File: src/rtl/alu_arbiter_pkg.sv
// Shared constants for the ALU arbiter: unit-select encoding, FSM states and requester IDs.
package alu_arbiter_pkg;

  localparam logic [2:0] UNIT_ADD  = 3'b000;
  localparam logic [2:0] UNIT_MUL  = 3'b001;
  localparam logic [2:0] UNIT_SHF  = 3'b010;
  localparam logic [2:0] UNIT_MOV  = 3'b011;
  localparam logic [2:0] UNIT_OR   = 3'b100;
  localparam logic [2:0] UNIT_XOR  = 3'b101;
  localparam logic [2:0] UNIT_AND  = 3'b110;
  localparam logic [2:0] UNIT_PASS = 3'b111;

  typedef enum logic [1:0] {
    ST_IDLE = 2'd0,
    ST_EXEC = 2'd1,
    ST_DONE = 2'd2
  } state_e;

  localparam logic REQ_EXEC = 1'b0;
  localparam logic REQ_ADDR = 1'b1;

  function automatic logic [1:0] oneHot(input logic id);
    return id ? 2'b10 : 2'b01;
  endfunction

endpackage

File: src/rtl/alu_arbiter_alu.sv
// Combinational 8-bit ALU shared by both requesters; fed only from registered operands.
module alu_arbiter_alu
  import alu_arbiter_pkg::*;
#(
  parameter int DATA_W = 8
) (
  input  logic [2:0]        unit_sel_i,
  input  logic              op_sel_i,
  input  logic [DATA_W-1:0] acc_i,
  input  logic [DATA_W-1:0] src_i,
  output logic [DATA_W-1:0] res_o
);

  // Signedness of the multiply cannot change the low half of the product, so both
  // flavours share one unsigned multiplier.
  always_comb begin
    res_o = '0;
    case (unit_sel_i)
      UNIT_ADD:  res_o = op_sel_i ? (acc_i + ~src_i + DATA_W'(1)) : (acc_i + src_i);
      UNIT_MUL:  res_o = acc_i * src_i;
      UNIT_SHF:  res_o = op_sel_i ? (acc_i >> src_i[2:0]) : (acc_i << src_i[2:0]);
      UNIT_MOV:  res_o = src_i;
      UNIT_OR:   res_o = acc_i | src_i;
      UNIT_XOR:  res_o = acc_i ^ src_i;
      UNIT_AND:  res_o = acc_i & src_i;
      UNIT_PASS: res_o = acc_i;
      default:   res_o = '0;
    endcase
  end

endmodule

File: src/rtl/alu_arbiter.sv
// Two-requester arbiter around a single ALU: grant in IDLE, evaluate in EXEC,
// pulse done in DONE. Round-robin or fixed priority on ties.
module alu_arbiter
  import alu_arbiter_pkg::*;
#(
  parameter bit RR_EN  = 1'b1,
  parameter int DATA_W = 8
) (
  input  logic              clk_in,
  input  logic              rst_in,
  input  logic [1:0]        req_in,
  input  logic [2:0]        r0_unit_sel_in,
  input  logic              r0_op_sel_in,
  input  logic [DATA_W-1:0] r0_acc_in,
  input  logic [DATA_W-1:0] r0_src_in,
  input  logic [2:0]        r1_unit_sel_in,
  input  logic              r1_op_sel_in,
  input  logic [DATA_W-1:0] r1_acc_in,
  input  logic [DATA_W-1:0] r1_src_in,
  output logic [1:0]        gnt_out,
  output logic [1:0]        done_out,
  output logic [DATA_W-1:0] res_out,
  output logic              zero_out,
  output logic              busy_out
);

  state_e            state_q;
  logic              owner_q;
  logic              last_q;
  logic [2:0]        unit_q;
  logic              opsel_q;
  logic [DATA_W-1:0] acc_q;
  logic [DATA_W-1:0] src_q;
  logic [1:0]        gnt_q;
  logic [1:0]        done_q;
  logic [DATA_W-1:0] res_q;
  logic              zero_q;
  logic              busy_q;
  logic              winner_d;
  logic [DATA_W-1:0] aluRes;

  // On a tie, round-robin picks whoever was not served last; fixed priority picks r0.
  always_comb begin
    winner_d = REQ_EXEC;
    if (req_in == 2'b10) begin
      winner_d = REQ_ADDR;
    end else if (req_in == 2'b11) begin
      winner_d = RR_EN ? ~last_q : REQ_EXEC;
    end
  end

  alu_arbiter_alu #(.DATA_W(DATA_W)) u_alu (
    .unit_sel_i (unit_q),
    .op_sel_i   (opsel_q),
    .acc_i      (acc_q),
    .src_i      (src_q),
    .res_o      (aluRes)
  );

  always_ff @(posedge clk_in or posedge rst_in) begin
    if (rst_in) begin
      state_q <= ST_IDLE;
      owner_q <= REQ_EXEC;
      last_q  <= REQ_ADDR;
      unit_q  <= UNIT_ADD;
      opsel_q <= 1'b0;
      acc_q   <= '0;
      src_q   <= '0;
      gnt_q   <= 2'b00;
      done_q  <= 2'b00;
      res_q   <= '0;
      zero_q  <= 1'b0;
      busy_q  <= 1'b0;
    end else begin
      case (state_q)
        ST_IDLE: begin
          if (req_in != 2'b00) begin
            unit_q  <= winner_d ? r1_unit_sel_in : r0_unit_sel_in;
            opsel_q <= winner_d ? r1_op_sel_in   : r0_op_sel_in;
            acc_q   <= winner_d ? r1_acc_in      : r0_acc_in;
            src_q   <= winner_d ? r1_src_in      : r0_src_in;
            owner_q <= winner_d;
            gnt_q   <= oneHot(winner_d);
            busy_q  <= 1'b1;
            state_q <= ST_EXEC;
          end
        end
        ST_EXEC: begin
          res_q   <= aluRes;
          zero_q  <= (aluRes == '0);
          last_q  <= owner_q;
          done_q  <= oneHot(owner_q);
          state_q <= ST_DONE;
        end
        ST_DONE: begin
          done_q  <= 2'b00;
          gnt_q   <= 2'b00;
          busy_q  <= 1'b0;
          state_q <= ST_IDLE;
        end
        default: begin
          done_q  <= 2'b00;
          gnt_q   <= 2'b00;
          busy_q  <= 1'b0;
          state_q <= ST_IDLE;
        end
      endcase
    end
  end

  assign gnt_out  = gnt_q;
  assign done_out = done_q;
  assign res_out  = res_q;
  assign zero_out = zero_q;
  assign busy_out = busy_q;

endmodule

File: config.mk
export PLATFORM = ihp-sg13g2
export DESIGN_NAME = alu_arbiter
export DESIGN_NICKNAME = d
export VERILOG_FILES = /design/src/rtl/alu_arbiter_pkg.sv /design/src/rtl/alu_arbiter_alu.sv /design/src/rtl/alu_arbiter.sv
export SDC_FILE = /design/constraint.sdc
export NUM_CORES = 1
export LEC_CHECK = 0
export ABC_AREA = 1
export BUFFER_PORTS_ARGS = -buffer_cell sg13g2_buf_2
export CORE_UTILIZATION = 25
export CTS_BUF_LIST = sg13g2_buf_4
export DETAILED_ROUTE_END_ITERATION = 7
export GPL_TIMING_DRIVEN = 0
export PLACE_DENSITY_LB_ADDON = 0.25
export SETUP_SLACK_MARGIN = 0.2
export SYNTH_ARGS = -nofsm -noshare
export SYNTH_HDL_FRONTEND = slang
export SYNTH_SLANG_ARGS = --single-unit
File: constraint.sdc
create_clock -name clk_in -period 6.1 [get_ports clk_in]
set_clock_uncertainty 0.2 [all_clocks]
set_input_delay 0.61 -clock clk_in [delete_from_list [all_inputs] [get_ports clk_in]]
set_output_delay 0.61 -clock clk_in [all_outputs]
set_load 0.02 [all_outputs]
==> impl_metrics.tcl <==
set metrics [dict create \
    status "finished clean" \
    rrSetupSlack_ns 3.58 \
    cts.path.max_buffers 2 \
    synth_common_cells "nand2_1, inv_1, nand3_1" \
    finalWirelength_um 18900 \
    drv_fanout 0 \
    netlist.area_leader.share 0.257 \
    drc_errors 0 \
    startpoint_type "flip-flop" \
    drt_first_pass_iters 5 \
    path_common_cell "buf_2" \
    synth_area_um2 7230 \
    synth-seq-cells 38 \
    dieArea_um2 42100 \
    cts_sinks 38 \
    cts_tree "done" \
    r2r-end "zero_out" \
    hold_end "busy_out" \
    grt_pass1_vias 4406 \
    critPathKind "reg2reg" \
    core-area_um2 28200 \
    yosys_warnings 1 \
    nets 787 \
    rsz0062_at_grt "false" \
    fp.dieH_um 205 \
    clk_pin_slew_worst_paths_ns 0.04 \
    drive_gt1_frac 0.171 \
    synthCells 643 \
    syn_avg_cell_area_um2 11.2 \
    ctsHtreeMaxLevel 3 \
    cp_slowest_stage_delay_ns 0.20 \
    final_hold_viol_count 0 \
    max_slew.worst_pin.slew_ns 0.561 \
    clk_latency_ns 0.24 \
    critPathLaunch "src_q[0]" \
    holdPathStages 1 \
    yosys-top-cells-area "dfrbpq_1, nand2_1, nand3_1" \
    slowest_stage "buf_1" \
    fmax_mhz 398 \
    synth_nets 687 \
    antenna_found_initial 0 \
    cp-end-kind "flip-flop" \
    yosys.cell_types.count 30 \
    synth_top_flop_cell "dfrbpq_1" \
    synth_most_common_cell "nand2_1" \
    min_period_ns 2.52 \
    reg2reg_depth 19 \
    maxCapViolCount 0 \
    grt_pass1_wl_um 29000 \
    cp_max_fo 8 \
    cp.arrival_ns 2.44 \
    initial_core_util 0.257 \
    post-synth-top-area-cell "dfrbpq_1" \
    max_slew_margin 0.776 \
    cp_cell_sequence "buf_2, buf_2, buf_1, inv_1, buf_2, buf_1, a21oi_1, inv_1, o21ai_1, nand2_1, o21ai_1, nand4_1, a21oi_1, nand2_2, nor3_2, nand3_1, nor2_2, nand3_1, nand2_1" \
    hpwlAfterDp_um 15800 \
    numCtsBuffers 9 \
    drt-initial-drc-count 326 \
    grt.total_usage 0.0617 \
    die_x_um 205 \
    cts_setup_buffers 0 \
    cts_hold_buf 0 \
    syn2layout_area_growth_pct 12.3 \
    period_share 0.412 \
    rr_startpoint "src_q[0]" \
    grt_max_degree 9 \
    viasPerCell 5.92 \
    gp_congestion 0.499 \
    grt-ovfl-total 0 \
    fin_tns_setup_ns 0 \
    crit_required_ns 6.02 \
    rows 44 \
    dr_total_vias 4395 \
    min_path_type "reg2reg" \
    finalSetupViolations 0 \
    num_antenna_cells 0 \
    wl_per_cell_um 25.5 \
    io_buffers 57 \
    seq_area_frac_synth 0.257 \
    taps 0 \
    min-delay-start "state_q[1]" \
    ant_nets 0 \
    root_buffer "buf_4" \
    ios 58 \
    report.final.slew_viol_count 0 \
    cts-resized-gates 0 \
]
[cell families after synthesis]
| family | after synthesis | synth area share |
|---|---|---|
| compound gates | 111 | 0.151 |
| simple gates | 331 | 0.378 |
| xor+xnor | 34 | 0.0682 |
| mux | 5 | 0.0125 |
| buf+inv | 124 | 0.132 |
| flops | 38 | 0.257 |
[final cells by class]
type	instances	area, µm²
fillers	2032	20100
multi-input cells	481	4420
flip-flops and latches	38	1860
repair buffers	89	749
inverters	93	513
plain buffers	31	441
clock buffers	9	131
clock inverters	2	10.9
[worst max-delay path by stage]
stage	endpoint	slack, ns	depth (start not counted)
6_report	zero_out	3.58	19
5_1_grt	zero_out	3.31	19
4_1_cts	zero_out	3.58	19
3_5_place_dp	zero_out	3.60	19
3_3_place_gp	zero_out	3.84	14
2_1_floorplan	res_out[7]	4.18	18
[cell usage in the layout (no fill, tap or decap)]
master,count
buf_4,12
buf_16,3
xnor2_1,22
dfrbpq_1,38
nor2b_1,2
nand2_2,30
buf_2,65
nand2b_1,10
buf_8,4
a22oi_1,16
nand2_1,159
nor3_1,9
xor2_1,12
a221oi_1,5
nor3_2,2
a21o_1,3
and2_1,1
inv_2,4
nand3_1,73
inv_1,91
a21oi_1,41
or2_1,1
nor2_2,3
a21oi_2,4
nor2_1,36
mux2_1,5
buf_1,45
nand3b_1,2
nand4_1,3
o21ai_1,42
[metal layers]
layer / global-route usage / wire length, µm / vias up
Metal5: 0 / 0 / -
Metal4: 0 / 755 / 0
Metal3: 0.0963 / 8340 / 116
Metal2: 0.157 / 9840 / 1975
Metal1: - / - / 2304
[worst max-delay path, delay by kind of cell (launching register included)]
| kind | cells | cell delay [ns] |
|---|---|---|
| AO/OA/AOI/OAI | 4 | 0.51 |
| buffers and inverters | 7 | 0.84 |
| flip-flops | 1 | 0.17 |
| AND/OR/NAND/NOR | 8 | 0.70 |
[state kept, by name (all words and copies together), names as in the netlist]
register  flops
gnt_out       2
last_q        1
acc_q         8
busy_out      1
zero_out      1
owner_q       1
res_out       8
unit_q        3
opsel_q       1
src_q         8
state_q       2
done_out      2
[per-stage QoR]
stage               hold slack [ns]  utilization  cell area (µm²)  instances  setup WS [ns]
global route                  0.112        0.288             8120        743           3.31
finish                       0.0941        0.288             8120        743           3.58
floorplan                    0.0628            -             7230        643           4.18
global placement             0.0795        0.275             7750        700           3.84
CTS                           0.102        0.288             8120        743           3.58
detailed placement           0.0782        0.283             7980        732           3.60
Power is left out: the tool's default activity adds up to more than one toggle a clock period on the data nets, which glitch-free logic cannot reach.
